## config.mk

```make
export PLATFORM = asap7
export DESIGN_NAME = vn_pipe
export DESIGN_NICKNAME = d
export VERILOG_FILES = /design/src/rtl/vn_pipe.sv
export SDC_FILE = /design/constraint.sdc
export NUM_CORES = 1
export LEC_CHECK = 0
export BUFFER_PORTS_ARGS = -buffer_cell BUFx2_ASAP7_75t_R
export CELL_PAD_IN_SITES_DETAIL_PLACEMENT = 1
export CELL_PAD_IN_SITES_GLOBAL_PLACEMENT = 1
export CORE_MARGIN = 1
export CORE_UTILIZATION = 39
export CORNER = BC
export DETAILED_ROUTE_END_ITERATION = 7
export GPL_TIMING_DRIVEN = 1
export MAX_ROUTING_LAYER = M5
export PLACE_DENSITY_LB_ADDON = 0.1
export SYNTH_ARGS = -nofsm -noshare
export SYNTH_HDL_FRONTEND = slang
export SYNTH_SLANG_ARGS = --single-unit
```

## constraint.sdc

```tcl
# times in ps, capacitances in fF
create_clock -name i_clk -period 610 [get_ports i_clk]
set_input_delay 30.5 -clock i_clk [delete_from_list [all_inputs] [get_ports i_clk]]
set_output_delay 30.5 -clock i_clk [all_outputs]
set_load 5 [all_outputs]
```

## src/rtl/vn_pipe.sv

```systemverilog
// vn_pipe: 4-stage LDPC variable node (DV sign-magnitude c2v in, DV extrinsic v2c out, hard decision).
// Define VN_PIPE_APP_OUT_EN to add the saturated APP output o_app_llr.
module vn_pipe #(
  parameter int MSG_WIDTH = 6,
  parameter int DV = 6
) (
  input  logic                    i_clk,
  input  logic                    i_rst,
  input  logic                    i_valid,
  input  logic                    i_init,
  input  logic [MSG_WIDTH-1:0]    i_llr,
  input  logic [MSG_WIDTH*DV-1:0] i_c2v_bus,
  output logic                    o_valid,
  output logic                    o_app,
  output logic [MSG_WIDTH*DV-1:0] o_v2c_bus
`ifdef VN_PIPE_APP_OUT_EN
  ,
  output logic [MSG_WIDTH-1:0]    o_app_llr
`endif
);
  localparam int SUM_W = MSG_WIDTH + $clog2(DV + 1);
  localparam int HALF = (DV + 1) / 2;
  localparam int POS_MAX = 2 ** (MSG_WIDTH - 1) - 1;
  typedef logic signed [MSG_WIDTH-1:0] msg_t;
  typedef logic signed [SUM_W-1:0] sum_t;
  typedef logic signed [SUM_W:0] dif_t;
  logic v1_q, v2_q, v3_q, v4_q;
  msg_t llr_q;
  msg_t c2v1_d [DV];
  msg_t c2v1_q [DV];
  msg_t c2v2_q [DV];
  msg_t c2v3_q [DV];
  sum_t a_d, b_d, a_q, b_q, tot_q;
  dif_t dif [DV];
  msg_t sat [DV];
  msg_t mag [DV];
  logic [MSG_WIDTH*DV-1:0] v2c_d, v2c_q;
  logic app_q;

  // Symmetric clamp keeps -2^(W-1) out of the result so sign-magnitude stays representable
  function automatic msg_t sat_f(input dif_t x);
    return x > dif_t'(POS_MAX) ? msg_t'(POS_MAX) : x < -dif_t'(POS_MAX) ? msg_t'(-POS_MAX) : msg_t'(x);
  endfunction

  always_comb begin
    for (int k = 0; k < DV; k++)
      c2v1_d[k] = i_init ? '0 :
                  i_c2v_bus[MSG_WIDTH*(k+1)-1] ? msg_t'(-{1'b0, i_c2v_bus[MSG_WIDTH*k +: MSG_WIDTH-1]}) :
                  msg_t'({1'b0, i_c2v_bus[MSG_WIDTH*k +: MSG_WIDTH-1]});
  end

  always_comb begin
    a_d = sum_t'(llr_q);
    b_d = '0;
    for (int k = 0; k < DV; k++) begin
      if (k < HALF) a_d = a_d + sum_t'(c2v1_q[k]);
      else b_d = b_d + sum_t'(c2v1_q[k]);
    end
  end

  always_comb begin
    v2c_d = '0;
    for (int k = 0; k < DV; k++) begin
      dif[k] = dif_t'(tot_q) - dif_t'(c2v3_q[k]);
      sat[k] = sat_f(dif[k]);
      mag[k] = sat[k] < 0 ? -sat[k] : sat[k];
      v2c_d[MSG_WIDTH*k +: MSG_WIDTH] = {sat[k][MSG_WIDTH-1], mag[k][MSG_WIDTH-2:0]};
    end
  end

  always_ff @(posedge i_clk) begin
    if (i_rst) begin
      {v1_q, v2_q, v3_q, v4_q} <= '0;
      llr_q <= '0;
      c2v1_q <= '{default: '0};
      c2v2_q <= '{default: '0};
      c2v3_q <= '{default: '0};
      a_q <= '0;
      b_q <= '0;
      tot_q <= '0;
      v2c_q <= '0;
      app_q <= 1'b0;
    end else begin
      v1_q <= i_valid;
      v2_q <= v1_q;
      v3_q <= v2_q;
      v4_q <= v3_q;
      llr_q <= i_llr;
      c2v1_q <= c2v1_d;
      c2v2_q <= c2v1_q;
      c2v3_q <= c2v2_q;
      a_q <= a_d;
      b_q <= b_d;
      tot_q <= a_q + b_q;
      if (v3_q) begin
        v2c_q <= v2c_d;
        app_q <= tot_q[SUM_W-1];
      end
    end
  end

`ifdef VN_PIPE_APP_OUT_EN
  msg_t app_llr_q;
  always_ff @(posedge i_clk) begin
    if (i_rst) app_llr_q <= '0;
    else if (v3_q) app_llr_q <= sat_f(dif_t'(tot_q));
  end
  assign o_app_llr = app_llr_q;
`endif

  assign o_valid = v4_q;
  assign o_app = app_q;
  assign o_v2c_bus = v2c_q;
endmodule

```

## asap7_excerpts/config.mk

```make
# Some lines of asap7/config.mk
# The design's config.mk overrides what is set with ?=.
export DONT_USE_CELLS          = *x1p*_ASAP7* *xp*_ASAP7*
export DONT_USE_CELLS          += SDF* ICG*
export MIN_ROUTING_LAYER       ?= M2
export MIN_CLK_ROUTING_LAYER   ?= M4
export MAX_ROUTING_LAYER       ?= M7
```

## asap7_excerpts/tech.lef

```lef
# Some lines of asap7/lef/asap7_tech_1x_201209.lef
LAYER M2
  TYPE ROUTING ;
  DIRECTION HORIZONTAL ;
  WIDTH 0.018 ;
  PITCH 0.045 0.036 ;
END M2
LAYER M3
  TYPE ROUTING ;
  DIRECTION VERTICAL ;
  PITCH 0.036 ;
  WIDTH 0.018 ;
END M3
LAYER M4
  TYPE ROUTING ;
  DIRECTION HORIZONTAL ;
  PITCH 0.048 ;
  WIDTH 0.024 ;
END M4
LAYER M5
  TYPE ROUTING ;
  DIRECTION VERTICAL ;
  PITCH 0.048 ;
  WIDTH 0.024 ;
END M5
LAYER M6
  TYPE ROUTING ;
  DIRECTION HORIZONTAL ;
  PITCH 0.064 ;
  WIDTH 0.032 ;
END M6
LAYER M7
  TYPE ROUTING ;
  DIRECTION VERTICAL ;
  PITCH 0.064 ;
  WIDTH 0.032 ;
  TYPE ROUTING ;
  DIRECTION VERTICAL ;
END M7
# Some lines of asap7/lef/asap7sc7p5t_28_R_1x_220121a.lef
SITE asap7sc7p5t
  CLASS CORE ;
  SIZE 0.054 BY 0.270 ;
END asap7sc7p5t
```

## asap7_excerpts/setRC.tcl

```tcl
# Some lines of asap7/setRC.tcl
# Resistance in kohm and capacitance in fF, per um of wire. Final timing uses extracted values instead.
set_layer_rc -layer M2 -resistance 4.62311E-02 -capacitance 1.84542E-01
set_layer_rc -layer M3 -resistance 3.63251E-02 -capacitance 1.53955E-01
set_layer_rc -layer M4 -resistance 2.03083E-02 -capacitance 1.89434E-01
set_layer_rc -layer M5 -resistance 1.93005E-02 -capacitance 1.71593E-01
set_layer_rc -layer M6 -resistance 1.18619E-02 -capacitance 1.76146E-01
set_layer_rc -layer M7 -resistance 1.25311E-02 -capacitance 1.47030E-01
set_wire_rc -signal -resistance 3.23151E-02 -capacitance 1.73323E-01
set_wire_rc -clock -resistance 5.13971E-02 -capacitance 1.44549E-01
```

## asap7_excerpts/cells.lib

```liberty
/* An excerpt, not the whole library; the values are those that the flow read. Cells: for some kinds
   of gate, the type with the most instances after synthesis (run 1). Some cells of the worst setup
   path after layout (run 1) are included. Delay tables are given for some arcs of that path. Where
   several tables fit an arc's edges, the slowest sets its delay; tables that set no delay on this
   path are left out. Further tables are examples, with their first few index points only. All files
   have the units and conditions of the first. Everything else is left out. */
/* asap7/lib/NLDM/asap7sc7p5t_INVBUF_RVT_FF_nldm_220122.lib.gz */
library (asap7sc7p5t_INVBUF_RVT_FF_nldm_211120) {
  delay_model : table_lookup;
  capacitive_load_unit (1,ff);
  leakage_power_unit : "1pW";
  time_unit : "1ps";
  voltage_unit : "1V";
  input_threshold_pct_fall : 50;
  input_threshold_pct_rise : 50;
  nom_temperature : 0;
  nom_voltage : 0.77;
  output_threshold_pct_fall : 50;
  output_threshold_pct_rise : 50;
  slew_lower_threshold_pct_fall : 10;
  slew_lower_threshold_pct_rise : 10;
  slew_upper_threshold_pct_fall : 90;
  slew_upper_threshold_pct_rise : 90;
  operating_conditions (PVT_0P77V_0C) {
    process : 1;
    temperature : 0;
    voltage : 0.77;
  }
  cell (INVx1_ASAP7_75t_R) {
    area : 0.04374;
    leakage_power () {
      value : 32.6162;
    }
    pin (Y) {
      direction : output;
      function : "!A";
    }
    pin (A) {
      direction : input;
      capacitance : 0.683716;
      rise_capacitance : 0.683678;
      fall_capacitance : 0.683716;
    }
  }
}
/* asap7/lib/NLDM/asap7sc7p5t_SIMPLE_RVT_FF_nldm_211120.lib.gz */
library (asap7sc7p5t_SIMPLE_RVT_FF_nldm_250407) {
  lu_table_template (delay_template_7x7) {
    variable_1 : input_net_transition;
    variable_2 : total_output_net_capacitance;
  }
  cell (AND5x1_ASAP7_75t_R) {
    area : 0.11664;
    pin (Y) {
      direction : output;
      function : "(A * B * C * D * E)";
      timing () {
        related_pin : "D";
        timing_sense : positive_unate;
        timing_type : combinational;
        cell_rise (delay_template_7x7) {
          index_1 ("5, 10, 20, 40, 80, 160, 320");
          index_2 ("5.76, 11.52, 23.04, 46.08, 92.16, 184.32, 368.64");
          values ( \
            "42.9185, 58.836, 89.3039, 149.713, 270.381, 511.611, 994.218", \
            "43.6827, 59.6158, 90.0994, 150.503, 271.18, 512.439, 995.012", \
            "45.0067, 60.9195, 91.405, 151.814, 272.504, 513.751, 996.309", \
            "47.126, 63.0928, 93.5832, 153.995, 274.685, 515.939, 998.502", \
            "50.1902, 66.3245, 96.971, 157.379, 278.068, 519.279, 1001.85", \
            "54.5747, 70.8644, 101.591, 162.296, 282.972, 524.229, 1006.7", \
            "60.6272, 77.1725, 108.086, 168.774, 289.742, 531.013, 1013.56" \
          );
        }
      }
    }
    pin (A) {
      direction : input;
      capacitance : 0.565781;
      rise_capacitance : 0.563914;
      fall_capacitance : 0.565781;
    }
    pin (B) {
      direction : input;
      capacitance : 0.521039;
      rise_capacitance : 0.521039;
      fall_capacitance : 0.510908;
    }
    pin (C) {
      direction : input;
      capacitance : 0.519626;
      rise_capacitance : 0.519626;
      fall_capacitance : 0.508592;
    }
    pin (D) {
      direction : input;
      capacitance : 0.519304;
      rise_capacitance : 0.519304;
      fall_capacitance : 0.507665;
    }
    pin (E) {
      direction : input;
      capacitance : 0.560405;
      rise_capacitance : 0.560405;
      fall_capacitance : 0.547897;
    }
  }
  cell (MAJx2_ASAP7_75t_R) {
    area : 0.13122;
    pin (Y) {
      direction : output;
      function : "(A * B) + (A * C) + (B * C)";
      timing () {
        related_pin : "C";
        timing_sense : positive_unate;
        timing_type : combinational;
        when : "(!A * B)";
        cell_fall (delay_template_7x7) {
          index_1 ("5, 10, 20, 40, 80, 160, 320");
          index_2 ("1.44, 2.88, 5.76, 11.52, 23.04, 46.08, 92.16");
          values ( \
            "19.4787, 22.0238, 26.22, 33.548, 47.25, 74.1126, 127.639", \
            "20.8327, 23.3755, 27.5774, 34.9111, 48.6112, 75.4806, 129.027", \
            "23.2751, 25.8125, 30.0167, 37.3536, 51.0621, 77.9285, 131.46", \
            "27.2151, 29.8201, 34.1, 41.498, 55.2253, 82.0925, 135.631", \
            "32.8908, 35.6421, 40.0452, 47.5941, 61.4261, 88.3516, 141.877", \
            "41.1653, 44.1324, 48.7748, 56.5461, 70.5465, 97.4658, 151.056", \
            "53.8078, 57.1327, 62.2559, 70.4565, 84.713, 111.675, 165.274" \
          );
        }
      }
    }
    pin (A) {
      direction : input;
      capacitance : 0.660089;
      rise_capacitance : 0.660089;
      fall_capacitance : 0.659783;
    }
    pin (B) {
      direction : input;
      capacitance : 1.2507;
      rise_capacitance : 1.23965;
      fall_capacitance : 1.2507;
    }
    pin (C) {
      direction : input;
      capacitance : 1.07706;
      rise_capacitance : 1.07451;
      fall_capacitance : 1.07706;
    }
  }
  cell (NOR2x1_ASAP7_75t_R) {
    area : 0.08748;
    cell_leakage_power : 45.8729;
    leakage_power () {
      value : 45.8729;
    }
    pin (Y) {
      direction : output;
      function : "(!A * !B)";
    }
    pin (A) {
      direction : input;
      capacitance : 1.08944;
      rise_capacitance : 1.05275;
      fall_capacitance : 1.08944;
    }
    pin (B) {
      direction : input;
      capacitance : 1.10419;
      rise_capacitance : 1.10419;
      fall_capacitance : 1.10223;
    }
  }
  cell (OR4x1_ASAP7_75t_R) {
    area : 0.10206;
    pin (Y) {
      direction : output;
      function : "(A) + (B) + (C) + (D)";
      timing () {
        related_pin : "A";
        timing_sense : positive_unate;
        timing_type : combinational;
        cell_rise (delay_template_7x7) {
          index_1 ("5, 10, 20, 40, 80, 160, 320");
          index_2 ("0.72, 1.44, 2.88, 5.76, 11.52, 23.04, 46.08");
          values ( \
            "10.0691, 12.1481, 16.0471, 23.6553, 38.7687, 68.9426, 129.272", \
            "11.5078, 13.5893, 17.4997, 25.1135, 40.2362, 70.4116, 130.74", \
            "13.491, 15.614, 19.5577, 27.198, 42.3293, 72.5051, 132.837", \
            "15.9314, 18.0537, 22.0152, 29.6973, 44.8716, 75.047, 135.383", \
            "18.648, 20.8714, 24.8487, 32.5017, 47.6999, 77.9715, 138.309", \
            "21.0659, 23.5015, 27.6016, 35.2639, 50.4211, 80.5953, 141.073", \
            "21.474, 24.3033, 28.8119, 36.5817, 51.7419, 82.0844, 142.484" \
          );
        }
      }
    }
    pin (A) {
      direction : input;
      capacitance : 0.65693;
      rise_capacitance : 0.65693;
      fall_capacitance : 0.65538;
    }
    pin (B) {
      direction : input;
      capacitance : 0.613645;
      rise_capacitance : 0.602144;
      fall_capacitance : 0.613645;
    }
    pin (C) {
      direction : input;
      capacitance : 0.612334;
      rise_capacitance : 0.599666;
      fall_capacitance : 0.612334;
    }
    pin (D) {
      direction : input;
      capacitance : 0.630443;
      rise_capacitance : 0.61667;
      fall_capacitance : 0.630443;
    }
  }
}
/* asap7/lib/NLDM/asap7sc7p5t_SEQ_RVT_FF_nldm_220123.lib */
library (asap7sc7p5t_SEQ_RVT_FF_nldm_220123) {
  power_lut_template (passive_power_template_7x1) {
    variable_1 : input_transition_time;
  }
  cell (DFFHQNx1_ASAP7_75t_R) {
    area : 0.2916;
    leakage_power () {
      value : 150.698;
    }
    pin (QN) {
      direction : output;
      function : "IQN";
    }
    pin (CLK) {
      direction : input;
      capacitance : 0.52201;
      rise_capacitance : 0.517449;
      fall_capacitance : 0.52201;
      internal_power () {
        when : "(!D * !QN)";
        fall_power (passive_power_template_7x1) {
          index_1 ("5, 10, 20");
          values ( \
            "0.729938, 0.724046, 0.718802" \
          );
        }
      }
    }
    pin (D) {
      direction : input;
      capacitance : 0.62135;
      rise_capacitance : 0.62135;
      fall_capacitance : 0.619256;
    }
    ff (IQN,IQNN) {
      clocked_on : "CLK";
      next_state : "!D";
    }
  }
}
```

Word level (Yosys, flattened, before mapping). Index checks and enable logic that the tools add are counted.

Bitwise gates (word level): 6. Add/subtract/negate cells: 24. Magnitude comparators: 18. Multiplexer cells: 24. Reduce and logical (&&, ||, !) cells: 7.

Operator list (count): 6-bit two-way mux (12); 10-bit by 6-bit greater-than comparator with 1-bit output, second input constant (6); 10-bit by 6-bit < comparator with 1-bit output, second input constant (6); 5-bit two-way mux (12); 9-bit by 6-bit subtractor with 10-bit output (6); 6-bit by 1-bit < comparator with 1-bit output, second input constant (6); 5-bit negation with 6-bit output (6); 5-bit negation (6); 3-bit OR reduction (6); 7-bit by 6-bit adder with 8-bit output (2); 6-bit by 6-bit adder with 7-bit output (2); 8-bit by 6-bit adder with 9-bit output (1); 9-bit adder (1); 1-bit inverter (6); 2-bit OR reduction (1).

Output and inout bits: 38. Logic and storage cells: 113. Bits in registers: 182.

Depth between registers and ports, before layout. Gate-level depths: netlist (run 1).

Depth in word-level cells: 6. Depth in mapped cells: 18. Mapped depth without buffers: 18.

Least setup slack after synthesis (run 1). OpenSTA, ideal clock, no wires.

Kind: reg-to-reg. Start: register tot_q[1]. End: register v2c_q[34] (netlist: o_v2c_bus[34]). Cell stages (with the launch flop): 17. Setup slack: 168.3 ps. Data required time: 594.9 ps. Arrival time: 426.7 ps. Buffers on the path: 0. Path through: DFFHQNx1 -> INVx2 -> FAx1 -> MAJx2 -> OA211x2 -> AND2x2 -> OA21x2 -> OA21x2 -> FAx1 -> INVx1 -> AND3x1 -> NAND2x1 -> AND3x1 -> OR4x1 -> NAND2x1 -> AND5x1 -> OR4x1.

Longest elaborated chain between the ends: 6.

Ends and longest elaborated chain: start: declaration (RTL line 33) `sum_t a_d, b_d, a_q, b_q, tot_q;`; start signal: assignment (RTL line 94) `tot_q <= a_q + b_q;`; 9-bit by 6-bit subtractor with 10-bit output * (RTL line 64) `dif[k] = dif_t'(tot_q) - dif_t'(c2v3_q[k]);`; 10-bit by 6-bit < comparator with 1-bit output (RTL line 42) `return x > dif_t'(POS_MAX) ? msg_t'(POS_MAX) : x < -dif_t'(POS_MAX) ? msg_t'(-POS_MAX) : msg_t'(x);`; 6-bit two-way mux (RTL line 42); 6-bit two-way mux * (RTL line 42); 5-bit negation / 6-bit by 1-bit < comparator with 1-bit output (equally long branches) (RTL line 66) `mag[k] = sat[k] < 0 ? -sat[k] : sat[k];`; 5-bit two-way mux * (RTL line 66); end signal: assignment (RTL line 96) `v2c_q <= v2c_d;`; end: declaration (RTL line 37) `logic [MSG_WIDTH*DV-1:0] v2c_d, v2c_q;`.

Mark *: on every way between the ends. The rest lies on a longest branch, timed or not. A chain may end at the register's enable or synchronous reset.

Final worst setup path (run 1). Ends and elaborated chain as after synthesis.

Use of the excerpt's cells after synthesis (run 1).
Cells by type: INVx1 (count 184, area 8.048 um^2); DFFHQNx1 (count 180, area 52.488 um^2); NOR2x1 (count 113, area 9.885 um^2); OR4x1 (count 15, area 1.531 um^2); MAJx2 (count 14, area 1.837 um^2); AND5x1 (count 6, area 0.700 um^2); types not in the excerpt (41) (count 693, area 82.727 um^2); total (count 1205, area 157.216 um^2).

Worst setup path after layout (run 1), arc by arc. Loads are pin plus wire capacitance. Wire resistance can move a delay away from a plain table lookup.

Kind: reg-to-reg. Launch clock arrival: 65.4 ps.

Arc by arc: DFFHQNx1 (arc CLK->QN, edges rise->fall, input wire delay 0.0 ps, input transition 13.5 ps, fanout 2, output load 2.06 fF, cell delay 40.7 ps, arrival at the output 106.2 ps); INVx2 (arc A->Y, edges fall->rise, input wire delay 0.1 ps, input transition 21.0 ps, fanout 10, output load 14.71 fF, cell delay 26.9 ps, arrival at the output 133.2 ps); FAx1 (arc B->CON, edges rise->fall, input wire delay 0.7 ps, input transition 49.3 ps, fanout 2, output load 2.23 fF, cell delay 30.1 ps, arrival at the output 164.0 ps); MAJx2 (arc C->Y, edges fall->fall, input wire delay 0.2 ps, input transition 37.2 ps, fanout 3, output load 2.75 fF, cell delay 28.9 ps, arrival at the output 193.1 ps); OA211x2 (arc A1->Y, edges fall->fall, input wire delay 0.3 ps, input transition 13.2 ps, fanout 3, output load 2.40 fF, cell delay 25.9 ps, arrival at the output 219.2 ps); AND2x2 (arc B->Y, edges fall->fall, input wire delay 0.1 ps, input transition 13.7 ps, fanout 2, output load 1.41 fF, cell delay 16.7 ps, arrival at the output 236.0 ps); OA21x2 (arc A1->Y, edges fall->fall, input wire delay 0.1 ps, input transition 7.3 ps, fanout 1, output load 0.74 fF, cell delay 16.3 ps, arrival at the output 252.4 ps); OA21x2 (arc A2->Y, edges fall->fall, input wire delay 0.1 ps, input transition 6.3 ps, fanout 1, output load 1.77 fF, cell delay 17.8 ps, arrival at the output 270.2 ps); FAx1 (arc CI->CON, edges fall->rise, input wire delay 0.1 ps, input transition 10.0 ps, fanout 14, output load 13.07 fF, cell delay 78.3 ps, arrival at the output 348.7 ps); FAx1 (arc CON->SN, edges rise->fall, input wire delay 0.0 ps, input transition 172.1 ps, fanout 4, output load 3.14 fF, cell delay 41.9 ps, arrival at the output 390.5 ps); INVx1 (arc A->Y, edges fall->rise, input wire delay 0.3 ps, input transition 66.3 ps, fanout 1, output load 0.81 fF, cell delay 14.8 ps, arrival at the output 405.6 ps); AND3x1 (arc A->Y, edges rise->rise, input wire delay 0.1 ps, input transition 17.8 ps, fanout 1, output load 1.33 fF, cell delay 21.4 ps, arrival at the output 427.1 ps); NAND2x1 (arc B->Y, edges rise->fall, input wire delay 0.1 ps, input transition 13.0 ps, fanout 1, output load 0.66 fF, cell delay 6.4 ps, arrival at the output 433.7 ps); AND3x1 (arc B->Y, edges fall->fall, input wire delay 0.1 ps, input transition 9.4 ps, fanout 2, output load 1.35 fF, cell delay 13.9 ps, arrival at the output 447.7 ps); OR4x1 (arc D->Y, edges fall->fall, input wire delay 0.1 ps, input transition 9.2 ps, fanout 4, output load 3.53 fF, cell delay 35.3 ps, arrival at the output 483.1 ps); NAND2x1 (arc B->Y, edges fall->rise, input wire delay 0.4 ps, input transition 25.2 ps, fanout 4, output load 4.06 fF, cell delay 21.9 ps, arrival at the output 505.3 ps); AND5x1 (arc D->Y, edges rise->rise, input wire delay 0.1 ps, input transition 55.6 ps, fanout 1, output load 0.83 fF, cell delay 34.6 ps, arrival at the output 540.1 ps); OR4x1 (arc A->Y, edges rise->rise, input wire delay 0.1 ps, input transition 13.6 ps, fanout 1, output load 0.70 fF, cell delay 12.1 ps, arrival at the output 552.3 ps).

Arrival time: 552.3 ps. Data required time: 665.6 ps. Setup slack: 113.3 ps.

==> flow_summary.toml, run 1 <==
[detailed_routing]
wl_um = 3014
postRouteAntennaNets = 0
dr.max_layer_used = "M5"
drt_iter0_drc = 200
vias = 9751
route.m4.wl_um = 104
vias_per_cell = 6.483
drc = 0
wl_m3_um = 1471
wire_per_inst_um = 2.004
wl_m2_um = 1378
first_pass_iters = 3

[floorplan]
initial_core_util = 0.3928
dieArea_um2 = 487.4
coreArea_um2 = 400.3
die_y_um = 22.08
io_pins = 84
die_x_um = 22.08
rows = 74

[critical_path]
slowest_stage = "FAx1"
regToRegEndpoint = "o_v2c_bus[34]$_SDFFE_PP0P_"
cp-end-kind = "flop"
cpPeakStageDelay_ps = 120
ff2ff_setup_slack_ps = 113
cp-endpoint = "o_v2c_bus[34]$_SDFFE_PP0P_"
crit_chain = "INVx2 > FAx1 > MAJx2 > OA211x2 > AND2x2 > OA21x2 > OA21x2 > FAx1 > INVx1 > AND3x1 > NAND2x1 > AND3x1 > OR4x1 > NAND2x1 > AND5x1 > OR4x1"
path_depth = 16
arrival_ps = 552
worstPathMaxFanout = 14
r2r-start = "tot_q[1]$_SDFF_PP0_"
crit_start = "tot_q[1]$_SDFF_PP0_"
crit_type = "flop to flop"
worstPathRequired_ps = 666
cp_top_family = "adder cells"
worstPathBufferInverterCount = 2
r2r_cells = 16
crit_path_start_kind = "flop"

[clock_network]
cts-resized-gates = 0
cts_setup_buffers = 0
clockBufferDepth = 2
h-tree-depth = 4
cts-root-buf = "BUFx4"
ctsHoldBuffers = 70
cts_num_sinks = 180
clk-insertion-delay-late_ps = 67
cts_buffers = 17
clkTransAtPathRegs_ps = 14
cts_tree = "built"

[cells_and_area]
finalNonFillerCells = 1504
final_common_cell = "INVx1"
diodes = 0
nets = 1432
fill_cells = 2550
final_cell_mix = "INVx1 (184), DFFHQNx1 (180), BUFx2 (162)"
drive_above_1_share = 0.3842
area_delta_synth_final_pct = 12.20
finalInstanceArea_um2 = 176.4

[sta]
tightest_slew_ps = 172.1
rsz0062_at_grt = "false"
relSlewSlack = 0.4621
finalSetupTns_ps = 0
clock_skew_ps = 7.193
finalHoldViolCount = 0
setup_viol = 0
finalMaxSlewViolations = 0
fmax_mhz = 2013
period_minus_slack_ps = 496.7
fin_crit_sh = 0.8143
hold_slack_ps = 4.234

[synth]
netlist_area_um2 = 157.2
netlist.area_leader.share = 0.3339
ys_ff_latch = 180
synthFlopType = "DFFHQNx1"
seq_area_frac_synth = 0.3339
yosys_warnings = 1
async_flop_share = 0
synth_nets = 1294
syn_inst = 1205
synth.largest_area_cell = "DFFHQNx1"
avgSynthCellArea_um2 = 0.1305
synth_cell_type_count = 47
yosys-top-cells-area = "DFFHQNx1 (33%), XNOR2x2 (8.7%), NOR2x1 (6.3%), FAx1 (5.6%), INVx1 (5.1%)"

[worst_hold_path]
whs_path_depth = 4
hold_class = "primary input to flop"

[power]
powerDensity_nw_per_um2 = 8601
vdd_drop_max_mv = 2.258
p_leak_nw = 116.4

[status]
status = "complete, no violations"

[placement]
placedCellCount = 1394
hpwl_um = 2364
gp_congestion = 0.6223
port_buffers = 83
placed_area_um2 = 164.4

[grt]
grt-ovfl-total = 0
grt_use_total = 0.1004
grt_pass1_vias = 9533
grt_pass1_wl_um = 4814
grt_max_degree = 45

[job]
drv_cap = 0
[power by group]
group	total [mW]	internal [mW]	switching, mW	leakage, nW
clock network	0.415	0.233	0.182	5.33
registers	0.501	0.480	0.0209	29.4
logic	0.601	0.293	0.308	81.6
[cells in the mapped netlist, types with 16 or more instances]
cell type and n:
OR3x1 31, NAND2x1 78, XNOR2x2 85, NOR2x1 113
AO21x1 47, OA211x2 33, OAI21x1 17, INVx1 184
DFFHQNx1 180, OR2x2 22, AND3x1 27, BUFx2 44
OA21x2 40, AO32x1 16, XOR2x2 26, FAx1 43
AND2x2 71
[worst min path at each step]
stage	from	end	slack [ps]
after floorplan	i_llr[0]	llr_q[0]$_SDFF_PP0_	33
after global placement	c2v2_q[14]$_SDFF_PP0_	c2v3_q[14]$_SDFF_PP0_	33
after detailed placement	c2v2_q[32]$_SDFF_PP0_	c2v3_q[32]$_SDFF_PP0_	33
after CTS	i_c2v_bus[29]	c2v1_q[10]$_SDFF_PP0_	0.9
after global routing	i_c2v_bus[14]	c2v1_q[20]$_SDFF_PP0_	0.04
final	i_c2v_bus[14]	c2v1_q[20]$_SDFF_PP0_	4
[metal layers]
layer	global-route usage	vias up
M1	-	4112
M2	0.1831	5397
M3	0.1563	196
M4	0.01689	46
M5	0.01881	0
M6	-	0
M7	-	-
[tightest hold or removal path, delay by kind of cell]
family	cells	cell delay [ps]
xor gates and xnor gates	1	18
buffers and inverters	2	23
and+or+nand+nor	1	12
[cell families after synthesis]
family | after synthesis | share of synthesized area
simple gates | 392 | 0.2308
buf+inv | 240 | 0.07938
compound gates | 222 | 0.1718
flops | 180 | 0.3339
xor+xnor | 114 | 0.1166
fa+ha+maj | 57 | 0.06751
[sequential cells by signal, indices dropped and copies added, names as in the netlist]
signal / flops
c2v2_q: 36
v1_q: 1
o_v2c_bus: 36
c2v1_q: 36
o_app: 1
tot_q: 9
a_q: 8
b_q: 8
llr_q: 6
c2v3_q: 36
v2_q: 1
v3_q: 1
o_valid: 1
[through the flow]
| step | total power [mW] | worst slack, ps | util |
|---|---|---|---|
| finish | 1.517 | 113.3 | 0.4407 |
| global route | 1.569 | 93.60 | 0.4407 |
| CTS | 1.528 | 113.5 | 0.4392 |
| detailed placement | 1.109 | 111.1 | 0.4106 |
| global placement | 1.107 | 117.2 | 0.4106 |
| floorplan | 1.050 | 168.3 | - |
[cell type report]
class                           instances  area, µm²  share of cell area
Clock buffer                           24      4.855             0.02752
Sequential cell                       180      52.49              0.2975
Multi-Input combinational cell        785      92.25              0.5229
Inverter                              187      8.281             0.04695
Clock inverter                          8      1.502            0.008513
Tap cell                              148      4.316             0.02446
Timing Repair Buffer                  172      12.71             0.07207
(Power assumes the default switching activity.)
==> run 2: changes to the inputs <==
--- a/config.mk
+++ b/config.mk
@@ -5,6 +5,7 @@
 export SDC_FILE = /design/constraint.sdc
 export NUM_CORES = 1
 export LEC_CHECK = 0
+export ABC_AREA = 1
 export BUFFER_PORTS_ARGS = -buffer_cell BUFx2_ASAP7_75t_R
 export CELL_PAD_IN_SITES_DETAIL_PLACEMENT = 1
 export CELL_PAD_IN_SITES_GLOBAL_PLACEMENT = 1
==> constraint.sdc (replaced) <==
# times in ps, capacitances in fF
create_clock -name i_clk -period 520 [get_ports i_clk]
set_input_delay 26 -clock i_clk [delete_from_list [all_inputs] [get_ports i_clk]]
set_output_delay 26 -clock i_clk [all_outputs]
set_load 5 [all_outputs]
==> flow_summary.toml, run 2 <==
[status]
status = "complete, no violations"

[power]
powerDensity_nw_per_um2 = 11550
p_leak_nw = 112.6
vdd_drop_max_mv = 3.653

[critical_path]
worstPathMaxFanout = 8
slowest_stage = "FAx1"
cpPeakStageDelay_ps = 82
crit_path_start_kind = "flop"
crit_chain = "NAND2x1 > FAx1 > INVx1 > OAI21x1 > AOI21x1 > AOI21x1 > NOR2x1 > AO22x1 > FAx1 > INVx1 > OAI21x1 > NOR3x1 > INVx1 > OAI21x1 > NAND2x1 > NAND3x1 > NAND2x1 > XOR2x2 > OAI21x1"
crit_top_cell = "OAI21x1"
arrival_ps = 495
worstPathBufferInverterCount = 3
crit_type = "flop to flop"
cp-end-kind = "flop"
worstPathRequired_ps = 572
cp_top_family = "compound AO/OA/AOI/OAI gates"

[sta]
period_minus_slack_ps = 442.5
setup_slack_ps = 77.52
rsz0062_at_grt = "false"
setup_viol = 0
fin_crit_sh = 0.8509
relSlewSlack = 0.3638
finalMaxSlewViolations = 0
fmax_mhz = 2260
finalHoldViolCount = 0
finalSetupTns_ps = 0
clock_skew_ps = 4.499
tightest_slew_ps = 203.6

[synth]
yosysMostFrequentCell = "INVx1"
seq_area_frac_synth = 0.3342
synth_nets = 1376
avgSynthCellArea_um2 = 0.1220
synthFlopType = "DFFHQNx1"
yosys-top-cells-area = "DFFHQNx1 (33%), NOR2x1 (11%), INVx1 (7.5%), NAND2x1 (5.9%), FAx1 (5.6%)"
synth.largest_area_cell = "DFFHQNx1"
synth_cell_type_count = 40
netlist_area_um2 = 157.1
netlist.area_leader.share = 0.3342
yosys_warnings = 1
ys_ff_latch = 180
synthTopCellsByCount = "INVx1 (271), NOR2x1 (191), DFFHQNx1 (180)"
syn_inst = 1287
async_flop_share = 0

[cells_and_area]
fill_cells = 2664
diodes = 0
final_common_cell = "INVx1"
nets = 1572
multi_input_area_um2 = 88.37
area_delta_synth_final_pct = 15.11
ff_latch_area_um2 = 52.49
final_cell_mix = "INVx1 (271), BUFx2 (208), NOR2x1 (191)"
drive_above_1_share = 0.3043

[placement]
hpwl_um = 2385
gp_congestion = 0.6126
post-place-ws_ps = 79.20
port_buffers = 83

[grt]
grt_pass1_wl_um = 4856
grt_use_total = 0.1013
grt-ovfl-total = 0
grt_pass1_vias = 9947
grt_max_degree = 81

[detailed_routing]
wl_um = 2944
wl_m3_um = 1481
first_pass_iters = 3
vias = 9721
postRouteAntennaNets = 0
route.m4.wl_um = 114
wl_m2_um = 1304
wire_per_inst_um = 1.792
vias_per_cell = 5.917
drt_iter0_drc = 152
drc = 0

[clock_network]
clkTransAtPathRegs_ps = 15
clockBufferDepth = 2
cts_buffers = 17
cts_tree = "built"
cts_num_sinks = 180
h-tree-depth = 4
cts-resized-gates = 0
clk-insertion-delay-late_ps = 65
cts-root-buf = "BUFx4"

[floorplan]
die_x_um = 22.07
dieArea_um2 = 487.0
initial_core_util = 0.3924
io_pins = 84
rows = 74
die_y_um = 22.07
coreArea_um2 = 400.3

[job]
drv_cap = 0

[worst_hold_path]
hold_class = "primary input to flop"
==> run 2: timing repair <==
action                                 4_1_cts  5_1_grt
endpoints found under the hold margin       55        0
setup endpoints to repair                    0        0
hold buffers                               125        0
setup buffers                                0        0
==> run 2: path summary, 6_finish.rpt <==
path | from | to | slack (ps) | depth (start not counted)
setup / recovery | tot_q[0]$_SDFF_PP0_ | o_v2c_bus[9]$_SDFFE_PP0P_ | 78 | 19
hold / removal | i_c2v_bus[34] | c2v1_q[5]$_SDFF_PP0_ | 5 | 4
setup reg to reg | tot_q[0]$_SDFF_PP0_ | o_v2c_bus[9]$_SDFFE_PP0P_ | 78 | 19
hold reg to reg | c2v2_q[30]$_SDFF_PP0_ | c2v3_q[30]$_SDFF_PP0_ | 30 | 1
==> run 2: stage by stage <==
step	utilization	power (mW)	hold WS (ps)	std cells	cell area [µm²]
2_1_floorplan	-	1.492	21.86	1287	157.1
3_3_place_gp	0.4117	1.571	33.04	1487	164.8
3_5_place_dp	0.4117	1.578	33.26	1487	164.8
4_1_cts	0.4517	2.108	0.1441	1643	180.8
5_1_grt	0.4517	2.169	1.436	1643	180.8
6_report	0.4517	2.089	5.054	1643	180.8
==> run 2: layout make-up <==
class	count	area share
clock buffer	22	0.02758
clock inverter	9	0.01064
multi-input combinational	785	0.4887
inverter	282	0.07024
timing repair buffer	217	0.08862
sequential	180	0.2903
tap	148	0.02387
==> run 2: tightest hold or removal path, delay by kind of cell <==
family / cells / cell delay [ps]
AO/OA/AOI/OAI: 1 / 21
buffers and inverters: 3 / 35
==> run 2: kinds of logic (layout without fill, tap and decap cells) <==
logic type | after synthesis | after routing | share of synthesized area
XOR/XNOR | 74 | 74 | 0.07584
AND/OR/NAND/NOR | 410 | 410 | 0.2444
buffers and inverters | 322 | 530 | 0.1032
flip-flops | 180 | 180 | 0.3342
adder cells (fa/ha/maj) | 51 | 51 | 0.06256
AO/OA/AOI/OAI | 250 | 250 | 0.1798
==> run 2: power by group <==
group / switching, mW / internal (mW)
Sequential: 0.0279 / 0.561
Clock: 0.227 / 0.291
Combinational: 0.561 / 0.420
Total: 0.816 / 1.27
==> run 2: per-layer routing <==
| layer | GRT usage | part of all wire |
|---|---|---|
| M3 | 0.1633 | 0.50 |
| M4 | 0.02010 | 0.039 |
| M5 | 0.01406 | 0.015 |
| M6 | - | 0 |
| M7 | - | 0 |
| M2 | 0.1796 | 0.44 |
==> run 3: changes to the inputs <==
--- a/config.mk
+++ b/config.mk
@@ -13,6 +13,7 @@
 export CORE_UTILIZATION = 39
 export CORNER = BC
 export DETAILED_ROUTE_END_ITERATION = 7
+export GPL_ROUTABILITY_DRIVEN = 0
 export GPL_TIMING_DRIVEN = 1
 export MAX_ROUTING_LAYER = M5
 export PLACE_DENSITY_LB_ADDON = 0.1
==> constraint.sdc (replaced) <==
# times in ps, capacitances in fF
create_clock -name i_clk -period 520 [get_ports i_clk]
set_input_delay 52 -clock i_clk [delete_from_list [all_inputs] [get_ports i_clk]]
set_output_delay 52 -clock i_clk [all_outputs]
set_load 5 [all_outputs]
==> flow_summary.toml, run 3 (synthesis gave the netlist of run 2 again) <==
[grt]
grt_use_total = 0.09618
gr-usage-m4 = 0.01721
grt-ovfl-total = 0
grt_pass1_wl_um = 4611
grt_max_degree = 49
busiest_layer = "M2"
grt_use_m2 = 0.1701
grt_pass1_vias = 9416
grt_util_m3 = 0.1549

[clock_network]
cts_tree = "built"
cts-resized-gates = 0
cts_num_sinks = 180
clockBufferDepth = 2
h-tree-depth = 4
clkTransAtPathRegs_ps = 16
cts_buffers = 17
cts_setup_buffers = 0
cts-root-buf = "BUFx4"
clk-insertion-delay-late_ps = 66
ctsHoldBuffers = 23

[cells_and_area]
final_cell_mix = "INVx1 (271), NOR2x1 (191), DFFHQNx1 (180)"
finalInstanceArea_um2 = 174.0
fin_util = 0.4347
fill_cells = 2568
drive_above_1_share = 0.2555
finalNonFillerCells = 1545
nets = 1473
final_common_cell = "INVx1"
area_delta_synth_final_pct = 10.78
diodes = 0

[critical_path]
worstPathMaxFanout = 8
crit_path_start_kind = "flop"
cp-end-kind = "flop"
worstPathRequired_ps = 572
crit_type = "flop to flop"
arrival_ps = 498

[sta]
period_minus_slack_ps = 445.8
finalMaxSlewViolations = 0
clock_skew_ps = 4.834
fmax_mhz = 2243
tightest_slew_ps = 142.5
setup_slack_ps = 74.15
finalSetupTns_ps = 0
finalHoldViolCount = 0
relSlewSlack = 0.5547
setup_viol = 0
fin_crit_sh = 0.8574
rsz0062_at_grt = "false"

[floorplan]
initial_core_util = 0.3924
die_y_um = 22.07
dieArea_um2 = 487.0
io_pins = 84
rows = 74
die_x_um = 22.07
coreArea_um2 = 400.3

[power]
vdd_drop_max_mv = 3.992
combPwrFrac = 0.472
seqPwrFrac = 0.289
p_int_mw = 1.209
switching_share = 0.4073
p_switching_uw = 830.9
clkPwrFrac = 0.239
powerDensity_nw_per_um2 = 11720
p_leak_nw = 107.5

[detailed_routing]
postRouteAntennaNets = 0
vias = 9219
wire_per_inst_um = 1.821
drc = 0
wl_um = 2814
drt_iter0_drc = 175
vias_per_cell = 5.967
first_pass_iters = 2

[placement]
port_buffers = 83
placed_area_um2 = 165.0
placedCellCount = 1490
post-place-ws_ps = 77.54
hpwl_um = 2403

[worst_hold_path]
hold_class = "primary input to flop"

[status]
status = "complete, no violations"

[job]
drv_cap = 0
## run 3: cell types whose count changed in the layout (fill, tap and decap cells not counted), sizes merged
cell and change:
CKINVDC +4, BUF -102
## run 3: layer usage
layer,up-vias,wire length (µm)
M2,4994,1258
M7,-,0
M5,0,46
M3,168,1413
M4,43,96
M6,0,0
M1,4014,-
## run 3: power groups by stage
stage | logic (mW) | registers [mW] | clock network, mW
6_report | 0.964 | 0.589 | 0.487
5_1_grt | 1.02 | 0.591 | 0.511
4_1_cts | 0.975 | 0.591 | 0.496
3_5_place_dp | 0.970 | 0.608 | 0
3_3_place_gp | 0.964 | 0.608 | 0
2_1_floorplan | 0.897 | 0.595 | 0
## run 3: critical path, stage by stage, from the launching register on
cell and delay (ps):
DFFHQNx1 70, NAND2x1 18, FAx1 19, INVx1 15
OAI21x1 13, AOI21x1 13, AOI21x1 17, NOR2x1 9
AO22x1 23, FAx1 83, INVx1 16, OAI21x1 12
NOR3x1 15, INVx1 9, OAI21x1 16, NAND2x1 15
NAND3x1 20, NAND2x1 13, XOR2x2 24, OAI21x1 8
## run 3: path summary, 6_finish.rpt
| kind | from | slack (ps) | endpoint | depth (start not counted) |
|---|---|---|---|---|
| worst min register to register | c2v2_q[30]$_SDFF_PP0_ | 30 | c2v3_q[30]$_SDFF_PP0_ | 1 |
| worst max register to register | tot_q[0]$_SDFF_PP0_ | 74 | o_v2c_bus[9]$_SDFFE_PP0P_ | 19 |
| worst max-delay path | tot_q[0]$_SDFF_PP0_ | 74 | o_v2c_bus[9]$_SDFFE_PP0P_ | 19 |
| worst min-delay path | i_c2v_bus[28] | 4 | c2v1_q[10]$_SDFF_PP0_ | 3 |
## run 3: layout make-up
type / instances / area, µm² / share of cell area
flip-flops and latches: 180 / 52.49 / 0.3017
multi-input cells: 785 / 88.37 / 0.5079
clock inverters: 13 / 3.412 / 0.01961
inverters: 282 / 12.70 / 0.07298
clock buffers: 19 / 3.922 / 0.02254
repair buffers: 118 / 8.792 / 0.05053
well taps: 148 / 4.316 / 0.02480
## run 3: metrics by stage
| stage | hold WS, ps | power, mW |
|---|---|---|
| floorplan | 32.84 | 1.492 |
| global placement | 33.08 | 1.571 |
| detailed placement | 33.26 | 1.578 |
| CTS | 0.3568 | 2.062 |
| global route | 0.9572 | 2.120 |
| finish | 4.148 | 2.040 |
